==> config.mk <==
export PLATFORM = ihp-sg13g2
export DESIGN_NAME = ram_nport
export DESIGN_NICKNAME = d
export VERILOG_FILES = /design/src/rtl/ram_nport.sv
export SDC_FILE = /design/constraint.sdc
export NUM_CORES = 1
export LEC_CHECK = 0
export BUFFER_PORTS_ARGS = -buffer_cell sg13g2_buf_2
export CAP_MARGIN = 10
export CORE_UTILIZATION = 35
export CTS_CLUSTER_SIZE = 6
export DETAILED_ROUTE_END_ITERATION = 12
export HOLD_SLACK_MARGIN = 0.02
export PLACE_DENSITY = 0.61
export SETUP_SLACK_MARGIN = 0.05
export SLEW_MARGIN = 40
export SYNTH_ARGS = -nofsm -noshare
export SYNTH_HDL_FRONTEND = slang
export SYNTH_SLANG_ARGS = --single-unit
==> constraint.sdc <==
create_clock -name in_clk -period 1.7 [get_ports in_clk]
set_input_delay 0.255 -clock in_clk [delete_from_list [all_inputs] [get_ports in_clk]]
set_output_delay 0.255 -clock in_clk [all_outputs]
set_load 0.005 [all_outputs]
==> src/rtl/ram_nport.sv <==
// ram_nport: N-port byte-enabled synchronous RAM with priority write arbitration and a sequential clear engine
module ram_nport #(
    parameter int ADDR_BITS = 3,
    parameter int WORD_BITS = 8,
    parameter int BYTE_BITS = 8,
    parameter int NUM_WORDS = 2**ADDR_BITS,
    parameter int NUM_PORTS = 2,
    parameter int READ_LATENCY = 1,
    parameter bit WRITE_FIRST = 1'b0,
    parameter logic [WORD_BITS-1:0] INIT_WORD = '1
) (
    input  logic                                         in_clk,
    input  logic                                         in_rst,
    input  logic                                         in_clear,
    input  logic [NUM_PORTS-1:0]                         in_read_ena,
    input  logic [NUM_PORTS-1:0]                         in_write_ena,
    input  logic [NUM_PORTS*(WORD_BITS/BYTE_BITS)-1:0]   in_byte_ena,
    input  logic [NUM_PORTS*ADDR_BITS-1:0]               in_addr,
    input  logic [NUM_PORTS*WORD_BITS-1:0]               in_data,
    output logic [NUM_PORTS*WORD_BITS-1:0]               out_data,
    output logic [NUM_PORTS-1:0]                         out_valid,
    output logic [NUM_PORTS-1:0]                         out_collision,
    output logic [NUM_PORTS-1:0]                         out_err,
    output logic                                         out_busy
);
    localparam int NUM_BYTES = WORD_BITS / BYTE_BITS;
    localparam int CNT_BITS = ADDR_BITS + 1;
    typedef enum logic {IDLE, CLEAR} state_t;
    state_t                       state_q, state_d;
    logic [CNT_BITS-1:0]          cnt_q, cnt_d;
    logic [WORD_BITS-1:0]         mem_q [NUM_WORDS] = '{default: INIT_WORD};
    logic [WORD_BITS-1:0]         mem_d [NUM_WORDS];
    logic [NUM_PORTS*WORD_BITS-1:0] rd_data_q, rd_data_d;
    logic [NUM_PORTS-1:0]         rd_valid_q, rd_valid_d;
    logic [NUM_PORTS-1:0]         col_q, col_d, err_q, err_d;
    logic [ADDR_BITS-1:0]         addr [NUM_PORTS];
    logic [NUM_PORTS-1:0]         in_rng, lost;
    for (genvar i = 0; i < NUM_PORTS; i++) begin : g_port
        assign addr[i] = in_addr[i*ADDR_BITS +: ADDR_BITS];
        assign in_rng[i] = int'(addr[i]) < NUM_WORDS;
    end
    // A writer loses to any lower-index port writing the same address, regardless of byte masks
    always_comb begin
        lost = '0;
        for (int p = 1; p < NUM_PORTS; p++)
            for (int q = 0; q < p; q++)
                if (in_write_ena[q] && in_write_ena[p] && addr[q] == addr[p]) lost[p] = 1'b1;
    end
    always_comb begin
        state_d = state_q;
        cnt_d = cnt_q;
        mem_d = mem_q;
        rd_data_d = '0;
        rd_valid_d = '0;
        col_d = '0;
        err_d = '0;
        if (state_q == CLEAR) begin
            mem_d[cnt_q[ADDR_BITS-1:0]] = '0;
            cnt_d = cnt_q + CNT_BITS'(1);
            state_d = (cnt_q == CNT_BITS'(NUM_WORDS - 1)) ? IDLE : CLEAR;
        end else begin
            state_d = in_clear ? CLEAR : IDLE;
            cnt_d = '0;
            for (int p = 0; p < NUM_PORTS; p++) begin
                err_d[p] = (in_read_ena[p] | in_write_ena[p]) & ~in_rng[p];
                col_d[p] = in_write_ena[p] & in_rng[p] & lost[p];
                if (in_write_ena[p] && in_rng[p] && !lost[p])
                    for (int b = 0; b < NUM_BYTES; b++)
                        if (in_byte_ena[p*NUM_BYTES + b])
                            mem_d[addr[p]][b*BYTE_BITS +: BYTE_BITS] = in_data[p*WORD_BITS + b*BYTE_BITS +: BYTE_BITS];
            end
            // mem_d already carries the winning writers' bytes, which is the write-first view
            for (int p = 0; p < NUM_PORTS; p++)
                if (in_read_ena[p] && in_rng[p]) begin
                    rd_valid_d[p] = 1'b1;
                    rd_data_d[p*WORD_BITS +: WORD_BITS] = WRITE_FIRST ? mem_d[addr[p]] : mem_q[addr[p]];
                end
        end
    end
    always_ff @(posedge in_clk or posedge in_rst)
        if (in_rst) begin
            state_q <= IDLE;
            cnt_q <= '0;
            rd_data_q <= '0;
            rd_valid_q <= '0;
            col_q <= '0;
            err_q <= '0;
        end else begin
            state_q <= state_d;
            cnt_q <= cnt_d;
            rd_data_q <= rd_data_d;
            rd_valid_q <= rd_valid_d;
            col_q <= col_d;
            err_q <= err_d;
        end
    always_ff @(posedge in_clk)
        mem_q <= mem_d;
    if (READ_LATENCY == 2) begin : g_lat2
        logic [NUM_PORTS*WORD_BITS-1:0] out_data_q;
        logic [NUM_PORTS-1:0]           out_valid_q;
        always_ff @(posedge in_clk or posedge in_rst)
            if (in_rst) begin
                out_data_q <= '0;
                out_valid_q <= '0;
            end else begin
                out_data_q <= rd_data_q;
                out_valid_q <= rd_valid_q;
            end
        assign out_data = out_data_q;
        assign out_valid = out_valid_q;
    end else begin : g_lat1
        assign out_data = rd_data_q;
        assign out_valid = rd_valid_q;
    end
    assign out_collision = col_q;
    assign out_err = err_q;
    assign out_busy = state_q == CLEAR;
endmodule

==> ihp-sg13g2_excerpts/config.mk <==
# Some lines of ihp-sg13g2/config.mk
# The design's config.mk overrides what is set with ?=.
export DONT_USE_CELLS += \
sg13g2_lgcp_1 \
sg13g2_sighold \
sg13g2_slgcp_1 \
sg13g2_dfrbp_2
export MIN_ROUTING_LAYER    ?= Metal2
export MAX_ROUTING_LAYER    ?= Metal5
==> ihp-sg13g2_excerpts/tech.lef <==
# Some lines of ihp-sg13g2/lef/sg13g2_tech.lef
LAYER Metal1
  TYPE ROUTING ;
  DIRECTION HORIZONTAL ;
  PITCH 0.42 ;
  WIDTH 0.16 ;
END Metal1
LAYER Metal2
  TYPE ROUTING ;
  DIRECTION VERTICAL ;
  PITCH 0.48 ;
  WIDTH 0.20 ;
END Metal2
LAYER Metal3
  TYPE ROUTING ;
  DIRECTION HORIZONTAL ;
  PITCH 0.42 ;
  WIDTH 0.20 ;
END Metal3
LAYER Metal4
  TYPE ROUTING ;
  DIRECTION VERTICAL ;
  PITCH 0.48 ;
  WIDTH 0.20 ;
END Metal4
LAYER Metal5
  TYPE ROUTING ;
  DIRECTION HORIZONTAL ;
  PITCH 0.42 ;
  WIDTH 0.20 ;
END Metal5
# Some lines of ihp-sg13g2/lef/sg13g2_stdcell.lef
SITE CoreSite
  CLASS CORE ;
  SIZE 0.48 BY 3.78 ;
END CoreSite
==> ihp-sg13g2_excerpts/setRC.tcl <==
# Some lines of ihp-sg13g2/setRC.tcl
# kohm/um and pF/um, for estimates until the routed wires are extracted.
set_layer_rc -layer Metal2 -resistance 2.53519E-03 -capacitance 1.69121E-04
set_layer_rc -layer Metal3 -resistance 1.54329E-03 -capacitance 1.82832E-04
set_layer_rc -layer Metal4 -resistance 6.31424E-04 -capacitance 1.66454E-04
set_layer_rc -layer Metal5 -resistance 6.84051E-04 -capacitance 8.57431E-05
set_wire_rc -signal -resistance 2.07259E-03 -capacitance 1.73072E-04
set_wire_rc -clock -resistance 2.48603E-03 -capacitance 1.44812E-04
==> ihp-sg13g2_excerpts/cells.lib <==
/* An excerpt, not the whole library; the values are those that the flow read. Cells: for some kinds
   of gate, the type with the most instances after synthesis (run 1). It also covers part of the
   worst setup path after synthesis (run 1). Some of that path's arcs have their delay table, with
   only the index points near the path's slews and loads. Where several tables fit an arc's edges,
   the slowest sets its delay; tables that set no delay on this path are left out. Other cells,
   attributes and tables are omitted. */
/* ihp-sg13g2/lib/sg13g2_stdcell_typ_1p20V_25C.lib */
library (sg13g2_stdcell_typ_1p20V_25C) {
  delay_model : table_lookup;
  capacitive_load_unit (1,pf);
  leakage_power_unit : "1pW";
  time_unit : "1ns";
  voltage_unit : "1V";
  input_threshold_pct_fall : 50;
  input_threshold_pct_rise : 50;
  nom_temperature : 25;
  nom_voltage : 1.2;
  output_threshold_pct_fall : 50;
  output_threshold_pct_rise : 50;
  slew_lower_threshold_pct_fall : 20;
  slew_lower_threshold_pct_rise : 20;
  slew_upper_threshold_pct_fall : 80;
  slew_upper_threshold_pct_rise : 80;
  operating_conditions (sg13g2_stdcell_typ_1p20V_25C) {
    process : 1;
    temperature : 25;
    voltage : 1.2;
  }
  lu_table_template (TIMING_DELAY_7x7ds1) {
    variable_1 : input_net_transition;
    variable_2 : total_output_net_capacitance;
  }
  cell (sg13g2_a221oi_1) {
    area : 14.5152;
    pin (Y) {
      direction : "output";
      function : "!((A1*A2)+(B1*B2)+C1)";
      timing () {
        related_pin : "B2";
        timing_sense : negative_unate;
        timing_type : combinational;
        when : "(A1 * !A2 * B1 * !C1)";
        cell_rise (TIMING_DELAY_7x7ds1) {
          index_1 ("0.0186, 0.0966, 0.174");
          index_2 ("0.001, 0.0234");
          values ( \
            "0.107336, 0.3069", \
            "0.136267, 0.33759", \
            "0.157489, 0.364341" \
          );
        }
      }
    }
    pin (A1) {
      direction : "input";
      capacitance : 0.00296655;
    }
    pin (A2) {
      direction : "input";
      capacitance : 0.00300247;
    }
    pin (B1) {
      direction : "input";
      capacitance : 0.00292453;
    }
    pin (B2) {
      direction : "input";
      capacitance : 0.00302059;
    }
    pin (C1) {
      direction : "input";
      capacitance : 0.0028559;
    }
  }
  cell (sg13g2_buf_2) {
    area : 9.072;
    pin (X) {
      direction : "output";
      function : "A";
      timing () {
        related_pin : "A";
        timing_sense : positive_unate;
        timing_type : combinational;
        cell_rise (TIMING_DELAY_7x7ds1) {
          index_1 ("0.0966, 0.174");
          index_2 ("0.001, 0.0468, 0.078");
          values ( \
            "0.0935084, 0.164723, 0.20844", \
            "0.117733, 0.190429, 0.234213" \
          );
        }
      }
    }
    pin (A) {
      direction : "input";
      capacitance : 0.00261926;
    }
  }
  cell (sg13g2_dfrbpq_1) {
    area : 48.9888;
    cell_leakage_power : 510.516;
    pin (Q) {
      direction : "output";
      function : "IQ";
    }
    pin (CLK) {
      direction : "input";
      capacitance : 0.00276968;
    }
    pin (D) {
      direction : "input";
      capacitance : 0.00141962;
    }
    pin (RESET_B) {
      direction : "input";
      capacitance : 0.00508666;
    }
    ff (IQ,IQN) {
      clear : "RESET_B'";
      clocked_on : "CLK";
      next_state : "D";
    }
  }
  cell (sg13g2_nand2_1) {
    area : 7.2576;
    cell_leakage_power : 81.2456;
    pin (Y) {
      direction : "output";
      function : "!(A*B)";
    }
    pin (A) {
      direction : "input";
      capacitance : 0.00288593;
    }
    pin (B) {
      direction : "input";
      capacitance : 0.00297812;
    }
  }
  cell (sg13g2_nor2_2) {
    area : 10.8864;
    pin (Y) {
      direction : "output";
      function : "!(A+B)";
      timing () {
        related_pin : "A";
        timing_sense : negative_unate;
        timing_type : combinational;
        cell_fall (TIMING_DELAY_7x7ds1) {
          index_1 ("0.0186, 0.0966");
          index_2 ("0.001, 0.0234");
          values ( \
            "0.0236448, 0.0508169", \
            "0.0488899, 0.091966" \
          );
        }
      }
    }
    pin (A) {
      direction : "input";
      capacitance : 0.00580332;
    }
    pin (B) {
      direction : "input";
      capacitance : 0.00560432;
    }
  }
  cell (sg13g2_o21ai_1) {
    area : 9.072;
    cell_leakage_power : 126.64;
    pin (Y) {
      direction : "output";
      function : "!((A1+A2)*B1)";
    }
    pin (A1) {
      direction : "input";
      capacitance : 0.00337155;
    }
    pin (A2) {
      direction : "input";
      capacitance : 0.0033406;
    }
    pin (B1) {
      direction : "input";
      capacitance : 0.00320963;
    }
  }
  cell (sg13g2_xnor2_1) {
    area : 14.5152;
    pin (Y) {
      direction : "output";
      function : "!(A^B)";
      timing () {
        related_pin : "B";
        timing_sense : positive_unate;
        timing_type : combinational;
        when : "A";
        cell_rise (TIMING_DELAY_7x7ds1) {
          index_1 ("0.0186, 0.0966");
          index_2 ("0.001, 0.0234, 0.039");
          values ( \
            "0.0680719, 0.134896, 0.177704", \
            "0.100331, 0.168662, 0.211868" \
          );
        }
      }
    }
    pin (A) {
      direction : "input";
      capacitance : 0.00562179;
    }
    pin (B) {
      direction : "input";
      capacitance : 0.00508831;
    }
  }
}
==> Word level (Yosys, flattened, before mapping) <==
Index checks and enable logic that the tools add are counted.
{ "totals": {"romBits": 0, "latch_bits": 0, "ram_bits": 0, "out_inout_bits": 23, "register_bits": 89, "memories": 0, "input_bits": 31} }
{ "classes": {"n_reduce_logical": 7, "n_eq_ne": 2, "n_div": 0, "add_sub_neg": 1, "order_cmp": 6, "n_mul": 0, "mux": 32, "n_shift": 0, "bitwise": 6} }
{ "op_table": {"columns": ["op", "count"], "rows": [
  ["64-bit two-way mux", 6],
  ["64-bit bitwise mux", 2],
  ["8-bit demux with 3-bit select", 3],
  ["8-bit two-way mux", 9],
  ["64-bit bitwise AND", 1],
  ["64-bit inverter", 1],
  ["8-bit binary-select mux with 3-bit select", 2],
  ["16-bit two-way mux", 1],
  ["4-bit >= comparator, second input constant", 3],
  ["4-bit by 1-bit < comparator with 1-bit output, second input constant", 3],
  ["3-bit inverter with 4-bit output", 3],
  ["1-bit logical AND", 6],
  ["1-bit two-way mux", 6],
  ["4-bit by 1-bit adder with 4-bit output, second input constant", 1],
  ["4-bit by 3-bit == test with 1-bit output, second input constant", 1],
  ["2-bit two-way mux", 2],
  ["4-bit two-way mux", 1],
  ["3-bit == test", 1],
  ["1-bit bitwise AND", 1],
  ["1-bit logical NOT", 1]
]} }

==> Depth between registers and ports, before layout <==
Gate-level depths: netlist (run 1).
{ "depth": {"ltp_word": 13, "mapped_depth": 8} }

==> Least setup slack after synthesis (run 1) <==
Ideal clock, no wire load.
{ "synth_timing": {"kind": "input to register", "start": "in in_addr[2]", "end": "reg mem_q[48] in the netlist's numbering", "path_slack_ps": 525, "arrival_time_ps": 1058, "required_ps": 1583, "cell_stages": 8, "cell_sequence": "buf_8 > xnor2_1 > and4_1 > buf_8 > nor2_2 > a221oi_1 > buf_2 > a21o_1"} }
{ "synth_between": {"elab_chain_cells": 13, "word_cells_on_any_way": 19, "classes_between": "2 x order compare; 1 x eq/ne; 11 x mux; 1 x bitwise; 4 x reduce/logical"} }
{ "synth_lines": {"columns": ["element", "line_no", "rtl"], "rows": [
  ["start: declaration", "18", "input logic [NUM_PORTS*ADDR_BITS-1:0] in_addr,"],
  ["3-bit inverter with 4-bit output (implied by the code)", "70", "mem_d[addr[p]][b*BYTE_BITS +: BYTE_BITS] = in_data[p*WORD_BITS + b*BYTE_BITS +: BYTE_BITS];"],
  ["4-bit >= comparator (implied by the code) or 4-bit by 1-bit < comparator with 1-bit output (tied branches)", "70", null],
  ["1-bit logical AND (implied by the code)", "70", null],
  ["8-bit two-way mux (implied by the code)", "70", null],
  ["8-bit demux with 3-bit select", "70", null],
  ["64-bit bitwise mux", "70", null],
  ["64-bit two-way mux", "69", "if (in_byte_ena[p*NUM_BYTES + b])"],
  ["64-bit two-way mux", "67", "if (in_write_ena[p] && in_rng[p] && !lost[p])"],
  ["64-bit two-way mux", "57", "if (state_q == CLEAR) begin"],
  ["64-bit bitwise mux", "70", null],
  ["64-bit two-way mux", "69", null],
  ["64-bit two-way mux (*)", "67", null],
  ["64-bit two-way mux (*)", "57", null],
  ["end signal: assignment", "97", "mem_q <= mem_d;"],
  ["end: declaration", "31", "logic [WORD_BITS-1:0] mem_q [NUM_WORDS] = '{default: INIT_WORD};"]
]} }
Mark *: on every way between the ends. The rest lies on a longest branch, timed or not. The select of a mux whose other input is x is not followed.

==> Final worst setup path (run 1) <==
{ "layout_timing": {"start": "in in_addr[5]", "end": "reg mem_q[47] in the netlist's numbering"} }
{ "layout_between": {"elab_chain_cells": 9, "word_cells_on_any_way": 15, "classes_between": "2 x order compare; 1 x eq/ne; 7 x mux; 1 x bitwise; 4 x reduce/logical"} }
{ "layout_lines": {"columns": ["element", "line_no"], "rows": [
  ["3-bit inverter with 4-bit output (implied by the code)", "70"],
  ["4-bit >= comparator (implied by the code) or 4-bit by 1-bit < comparator with 1-bit output (tied branches)", "70"],
  ["1-bit logical AND (implied by the code)", "70"],
  ["8-bit two-way mux (implied by the code)", "70"],
  ["8-bit demux with 3-bit select", "70"],
  ["64-bit bitwise mux", "70"],
  ["64-bit two-way mux", "69"],
  ["64-bit two-way mux (*)", "67"],
  ["64-bit two-way mux (*)", "57"]
]} }
Mark *: on every way between the ends. The rest lies on a longest branch, timed or not.

==> Cells and area after synthesis (run 1), for the excerpt's cell types <==
{ "synth_cells_by_type": {"columns": ["cell_type", "count", "total_area_um2"], "rows": [
  ["nand2_1", 117, 849.1],
  ["dfrbpq_1", 88, 4311.0],
  ["o21ai_1", 42, 381.0],
  ["buf_2", 18, 163.3],
  ["a221oi_1", 7, 101.6],
  ["xnor2_1", 5, 72.6],
  ["nor2_2", 3, 32.7],
  ["other types (25)", 248, 3435.3],
  ["all cells", 528, 9346.6]
]} }

==> Slew, load and delay along the worst setup path after synthesis (run 1) <==
Ideal clock, no wire load.
{ "synth_path_start": {"kind": "input to register", "port_arrival_ns": 0.2550} }
{ "synth_arcs": {"columns": ["cell_type", "pins", "edges", "in_slew_ns", "fanout", "load_pF", "arc_delay_ns"], "rows": [
  ["buf_8", "A to X", "rise to rise", 0.0000, 6, 0.0228, 0.0553],
  ["xnor2_1", "B to Y", "rise to rise", 0.0240, 2, 0.0057, 0.0843],
  ["and4_1", "C to X", "rise to rise", 0.0774, 1, 0.0087, 0.1858],
  ["buf_8", "A to X", "rise to rise", 0.0610, 5, 0.0287, 0.0873],
  ["nor2_2", "A to Y", "rise to fall", 0.0296, 2, 0.0059, 0.0336],
  ["a221oi_1", "B2 to Y", "fall to rise", 0.0231, 1, 0.0027, 0.1238],
  ["buf_2", "A to X", "rise to rise", 0.1034, 8, 0.0228, 0.1296],
  ["a21o_1", "A2 to X", "rise to rise", 0.0598, 1, 0.0014, 0.1035]
]} }
{ "synth_capture": {"arrival_time_ns": 1.0583, "required_ns": 1.5834, "path_slack_ns": 0.5251} }

==> summary.md, run 1 <==
| Metric | Value |
|---|---|
| H-tree depth | `4` |
| CTS buffer count | `17` |
| Post-layout minimum cycle time | `approximately 1.4 ns` |
| Max Clock Skew | `roughly 0.013 ns` |
| Number of global-route vias before repair | `around 4,400` |
| CTS root buffer | `buf_8` |
| Share of cells above drive strength 1 | `0.120` |
| Worst Path Required | `1.88 ns` |
| Mapped Cells | `between 500 and 600` |
| Die X | `a little under 200 µm` |
| Core area | `about 26,000 µm²` |
| Hold_ws | `around 0.12 ns` |
| Critical Path AT | `about 1.6 ns` |
| Cells after DPL | `roughly 640` |
| LEAKAGE | `about 990 nW` |
| Sw Share | `0.229` |
| Clk sinks | `between 80 and 90` |
| Wirelength, routed | `20,500 µm` |
| Post-synth cell types | `32` |
| Relative slew slack | `0.737` |
| Post-route cell area | `approximately 11,000 µm²` |
| Post-CTS Hold Buffers | `0` |
| Clk slew on worst S/H paths | `~0.03 ns` |
| Setup bufs post-CTS | `0` |
| Critical setup path kind | `input port to flip-flop` |
| Final Hold Fails | `0` |
| Clock share of power | `0.285` |
| Synth cell count leaders | `nand2_1, dfrbpq_1, o21ai_1` |
| Rows | `42` |
| Final Net Count | `approximately 690` |
| Ys Warns | `1` |
| Status | `complete, but fails checks` |
| Combinational Power Share | `0.183` |
| Max Clock Freq | `721 MHz` |
| Starting density of the core | `0.362` |
| Number of max-cap violations | `0` |
| Setup TNS | `0 ns` |
| I/O Buffers | `50` |
| Sequential cell area | `4310 µm²` |
| DRC | `0` |
| Die ar. | `39,400 µm²` |
| Area grow syn2layout | `16.0%` |
| Max-fanout violation count | `1` |
| DRT iter0 DRCs | `about 290` |
| Violated checks | `max-fanout violations` |
| Overflow after GRT | `0` |
| Dominant cell type by area after synthesis | `dfrbpq_1` |
| Post-CTS sizing | `0` |
| Slew at the pin closest to its max-slew limit | `0.660 ns` |
| DR WL/cell | `approximately 31 µm` |
| Clock insertion delay at the later pin of the skew report | `~0.30 ns` |
| Final HPWL DP | `~16,000 µm` |
| Critical path capture point type | `flip-flop` |
| CTS tree | `done` |
| Reg power frac | `0.532` |
| Top-count cell post-synth | `nand2_1` |
| Pre-CTS setup slack | `0.0569 ns` |
| Synth Area per Inst | `17.7 µm²` |
| Seq cells post-synth | `between 80 and 90` |
| Primary FF master, synth | `dfrbpq_1` |
| # fillers | `between 1,500 and 2,000` |
| Initial antenna violation count | `0` |
| N_taps | `0` |
| Register area share after synthesis | `0.461` |
| # diodes | `0` |
| Detailed-route via count | `between 4,000 and 5,000` |
| Total track usage | `0.0712` |
| Dpl cell area | `between 10,000 and 15,000 µm²` |
| Final setup vio count | `0` |
| DR pass1 iterations | `5` |
| Placer Congestion | `roughly 0.51` |
| Die Ht | `just under 200 µm` |
| Largest net degree at the start of global routing | `17` |
| Maximum VDD drop | `22.5 mV` |
| Non-Filler Instances | `661` |
| Footprint of the multi-input gates | `around 4400 µm²` |
| Synth top area share | `0.461` |
| Ports | `between 50 and 60` |
| First-pass GRT wire length | `~31,000 µm` |
| Final Slew Violations | `0` |
| Hold Crit Class | `input port to flip-flop` |
| Largest cells by area after synthesis | `dfrbpq_1, mux4_1, nand2_1` |
| P_int | `roughly 5.6 mW` |
| Final worst-path cycle share | `0.816` |
| Clk buf depth | `2` |
| Fin worst setup slack | `between 0.3 and 0.4 ns` |
| Vias/cell | `between 6 and 7` |
| Switch Pwr | `1.68 mW` |
| CP startpoint kind | `input port` |
| RSZ-0062 raised after global routing | `no` |
| Syn Std Cell Area | `a little over 9000 µm²` |
| Post-route ant nets | `0` |
| Critical Path Fanout Max | `8` |
| Pwr Density | `between 600 and 700 nW/µm²` |
[sequential cells by signal, summed over array words and instances, names as in the netlist]
signal         count
out_valid          2
out_data          16
cnt_q              4
out_collision      1
mem_q             64
out_busy           1
[logic make-up after synthesis]
group,after synthesis,synth area share
and+or+nand+nor,201,0.180
buffers and inverters,68,0.0681
other,2,0.00155
xor gates and xnor gates,6,0.00932
DFF,88,0.461
AOI/OAI and AO/OA,131,0.150
muxes,32,0.130
[critical path, cell delays in order]
cell,delay [ns]
buf_2,0.10
xnor2_1,0.13
nand4_1,0.09
buf_1,0.16
buf_1,0.14
nand3_1,0.34
o21ai_1,0.23
a21o_1,0.12
[cells in the final DEF, fill, tap and decap left out, types with 3 or more instances in the layout]
master / synthesis / routed
nand2_1: 117 / 117
dfrbpq_1: 88 / 88
tiehi: 1 / 64
buf_2: 18 / 53
o21ai_1: 42 / 42
buf_1: 21 / 41
mux4_1: 32 / 32
a22oi_1: 32 / 32
a21o_1: 32 / 32
inv_1: 17 / 25
a21oi_1: 18 / 18
nor2b_1: 18 / 18
buf_16: 0 / 16
nor2_1: 14 / 14
nand2b_1: 12 / 12
nand3_1: 9 / 9
nor4_1: 7 / 7
a221oi_1: 7 / 7
xnor2_1: 5 / 5
and2_1: 4 / 4
nor3_2: 4 / 4
nor3_1: 4 / 4
nor2_2: 3 / 3
tielo: 1 / 3
[per-layer routing]
layer | up-vias | routed length (µm) | global-route usage
Metal1 | 2160 | - | -
Metal2 | 1958 | 10400 | 0.183
Metal3 | 228 | 8710 | 0.108
Metal4 | 9 | 1370 | 0.00202
Metal5 | - | 56 | 0
[path summary, 6_finish.rpt]
check / startpoint / depth (start not counted) / slack (ns) / end
min reg2reg: mem_q[24] / 2 / 0.29 / mem_q[24]
min: in_clear / 3 / 0.12 / out_busy
min in group asynchronous: in_rst / 2 / 0.31 / out_data[8]
max: in_addr[5] / 8 / 0.31 / mem_q[47]
max in group asynchronous: in_rst / 3 / 1.09 / out_collision[1]
max reg2reg: out_busy / 6 / 0.37 / mem_q[47]
[power groups by stage]
| stage | Sequential [mW] | Combinational [mW] | Clock (mW) |
|---|---|---|---|
| after global placement | 3.90 | 1.30 | 0 |
| after CTS | 3.89 | 1.33 | 2.11 |
| after floorplan | 3.79 | 1.04 | 0 |
| after global routing | 3.94 | 1.48 | 2.20 |
| final | 3.89 | 1.34 | 2.09 |
| after detailed placement | 3.91 | 1.33 | 0 |
[area by class of cell]
| type | count | area share |
|---|---|---|
| Multi-Input combinational cell | 370 | 0.404 |
| Tie cell | 67 | 0.0448 |
| Inverter | 17 | 0.00853 |
| Sequential cell | 88 | 0.397 |
| Timing Repair Buffer | 94 | 0.0718 |
| Clock inverter | 8 | 0.00401 |
| Clock buffer | 17 | 0.0691 |
[stage by stage]
stage / utilization / power (mW)
finish: 0.420 / 7.31
global route: 0.420 / 7.62
CTS: 0.420 / 7.33
detailed placement: 0.389 / 5.24
global placement: 0.389 / 5.20
floorplan: - / 4.84
(Power assumes the default switching activity.)
==> run 2, diff against run 1 <==
- PLACE_DENSITY: 0.61 -> 0.63
- clock period: 1.7 -> 1.1 ns (I/O delays scaled with it)
==> run 2 against run 1 <==
Compared with the run above:
- the flow still finishes with violations (max-fanout violations)
- register-to-register slack worse by 0.36 ns
- die area did not move
- first-iteration DRC count shrank 7.0%
- highest routed layer is now Metal4
- clock skew decreased by 0.0087 ns
- largest cell class unchanged
- sequential share of layout area is 4.0 points lower
- critical path depth shrank 1
- total power increased by 64%
- combinational power up 100%
- sequential power grew 56%
- via count up 4.4%
- worst setup slack worse by 0.31 ns
==> summary.md, run 2 (synthesis results as in run 1) <==
| Metric | Value |
|---|---|
| Clk sinks | `88` |
| Switch Pwr | `approximately 2.8 mW` |
| Critical setup path kind | `flip-flop to flip-flop` |
| Rows | `42` |
| DR pass1 iterations | `4` |
| Hold Crit Depth | `3` |
| Ports | `54` |
| Reg power frac | `0.507` |
| Initial antenna violation count | `0` |
| Worst Reg2Reg Path Length in Cells | `7` |
| Die X | `roughly 200 µm` |
| Die Ht | `198 µm` |
| Slew at the pin closest to its max-slew limit | `about 0.4 ns` |
| Clk slew on worst S/H paths | `about 0.030 ns` |
| Max Clock Freq | `915 MHz` |
| Area grow syn2layout | `29.4%` |
| Pre-CTS setup slack | `-0.150 ns` |
| DRC | `0` |
| CP startpoint kind | `flip-flop` |
| Most frequent CP cell | `nand2_2` |
| DR WL/cell | `29.3 µm` |
| Clock insertion delay at the later pin of the skew report | `between 0.2 and 0.3 ns` |
| I/O Buffers | `50` |
| Largest register by flop count | `mem_q` |
| Critical path capture point type | `flip-flop` |
| Number of max-cap violations | `0` |
| Final Hold Fails | `0` |
| Relative slew slack | `0.841` |
| Final worst-path cycle share | `0.994` |
| RSZ-0062 raised after global routing | `yes` |
| First-pass GRT wire length | `approximately 32,000 µm` |
| Max Clock Skew | `approximately 0.0039 ns` |
| Total track usage | `0.0721` |
| Violated checks | `max-fanout violations` |
| Worst R2R Setup Slack | `0.007 ns` |
| Hold_ws | `~0.048 ns` |
| Final core occ | `0.468` |
| Post-route cell area | `~12,000 µm²` |
| Final HPWL DP | `about 17,000 µm` |
| Crit path cell chain | `buf_2 > and2_1 > nor2b_2 > a221oi_1 > buf_4 > nand2_2 > nand2_2` |
| Sw Share | `0.235` |
| Placer Congestion | `just under 0.5` |
| Wirelength, routed | `21,400 µm` |
| Wire length on Metal4 | `around 1300 µm` |
| CTS root buffer | `buf_8` |
| LEAKAGE | `about 930 nW` |
| Hold Startpoint | `in_clear` |
| Commonest non-fill, non-tap cell in the layout | `dfrbpq_1` |
| CTS tree | `done` |
| DRT iter0 DRCs | `~270` |
| Max-fanout violation count | `1` |
| Share of cells above drive strength 1 | `0.275` |
| Critical Path Fanout Max | `8` |
| Worst Path Required | `around 1.3 ns` |
| Top Layer Used | `Metal4` |
| Detailed-route via count | `between 4,000 and 5,000` |
| Critical Path AT | `~1.3 ns` |
| Reg-to-Reg Start | `out_busy` |
| P_int | `between 9 and 10 mW` |
| Number of global-route vias before repair | `between 4,000 and 5,000` |
| Max reg flops | `64` |
| Worst R2R End | `mem_q[14]` |
| Starting density of the core | `0.362` |
| H-tree depth | `4` |
| Post-route ant nets | `0` |
| Critical Path Max Stage Delay | `around 0.21 ns` |
| Die ar. | `between 30,000 and 40,000 µm²` |
| N_taps | `0` |
| Vias/cell | `6.23` |
| Final Slew Violations | `0` |
| Fin worst setup slack | `~0.0065 ns` |
| Post-layout minimum cycle time | `1.09 ns` |
| Pwr Density | `990 nW/µm²` |
| Clk buf depth | `2` |
| CTS buffer count | `17` |
| Hold Crit Class | `input port to flip-flop` |
| Core area | `25,800 µm²` |
| Largest net degree at the start of global routing | `17` |
| # diodes | `0` |
| Metal2 wire length | `approximately 11,000 µm` |
| Footprint of the multi-input gates | `between 4000 and 5000 µm²` |
| Hold endpoint | `out_busy` |
| # fillers | `between 1,500 and 2,000` |
| Sequential cell area | `between 4000 and 5000 µm²` |
| Worst path slowest cell | `dfrbpq_2` |
| Commonest non-fill, non-tap cells in the layout | `dfrbpq_1, nand2_1, buf_2` |
| Maximum VDD drop | `17.9 mV` |
| DR WL Metal3 | `9140 µm` |
| Status | `complete, but fails checks` |
| Final setup vio count | `0` |
| Setup TNS | `0 ns` |
| Dpl cell area | `about 11,000 µm²` |
| Final Net Count | `755` |
| Combinational Power Share | `0.225` |
| Clock share of power | `0.268` |
| Overflow after GRT | `0` |
## run 2: cell types whose count changed in the layout (fill, tap and decap cells not counted), moves of 11 or more
cell     before  now
buf_4         0   17
nand2_2       0   41
buf_1        41   52
nand2_1     117   76
buf_2        53   75
buf_8         1   19
## run 2: metal layers
metal | track usage | up-vias
Metal5 | 0 | -
Metal4 | 0.00281 | 0
Metal3 | 0.111 | 178
Metal2 | 0.183 | 2072
Metal1 | - | 2298
## run 2: worst max-delay path by stage
stage                    start   endpoint  slack [ns]  depth (start not counted)
floorplan           in_addr[1]  mem_q[32]        0.03                          8
global placement    in_addr[1]  mem_q[35]       -0.12                          7
detailed placement  in_addr[0]  mem_q[51]       -0.15                          7
CTS                   out_busy  mem_q[51]        0.05                          6
global route          out_busy  mem_q[14]       -0.06                          7
finish                out_busy  mem_q[14]       0.007                          7
## run 2: power groups by stage
stage               sequential, mW  clock, mW  combinational [mW]
CTS                           6.03       3.26                2.40
floorplan                     5.86          0                1.62
global placement              6.00          0                2.26
finish                        6.07       3.21                2.69
global route                  6.16       3.38                2.92
detailed placement            6.06          0                2.31
## run 2: cell type report
class                           instances  share of cell area
Timing Repair Buffer                  163               0.144
Multi-Input combinational cell        370               0.385
Tie cell                               67              0.0402
Clock buffer                           17              0.0619
Clock inverter                          8             0.00360
Sequential cell                        88               0.357
Inverter                               17             0.00780
## run 2: critical path, delay by kind of cell (launching register included)
| kind | cells | cell delay (ns) |
|---|---|---|
| simple gates | 4 | 0.28 |
| buf+inv | 2 | 0.28 |
| flops | 1 | 0.21 |
| compound gates | 1 | 0.19 |
## run 2: repair_timing
action / in CTS / in global routing
hold endpoints to repair: 0 / 1
resized for setup: 19 / 57
setup buffers: 3 / 11
endpoints found under the setup margin: 74 / 69
pin swaps: 3 / 40
hold buffers: 0 / 1
## run 2: through the flow
step / power (mW) / cells
final: 12.0 / 730
after global routing: 12.5 / 730
after CTS: 11.7 / 719
after detailed placement: 8.36 / 691
after global placement: 8.26 / 691
after floorplan: 7.49 / 593
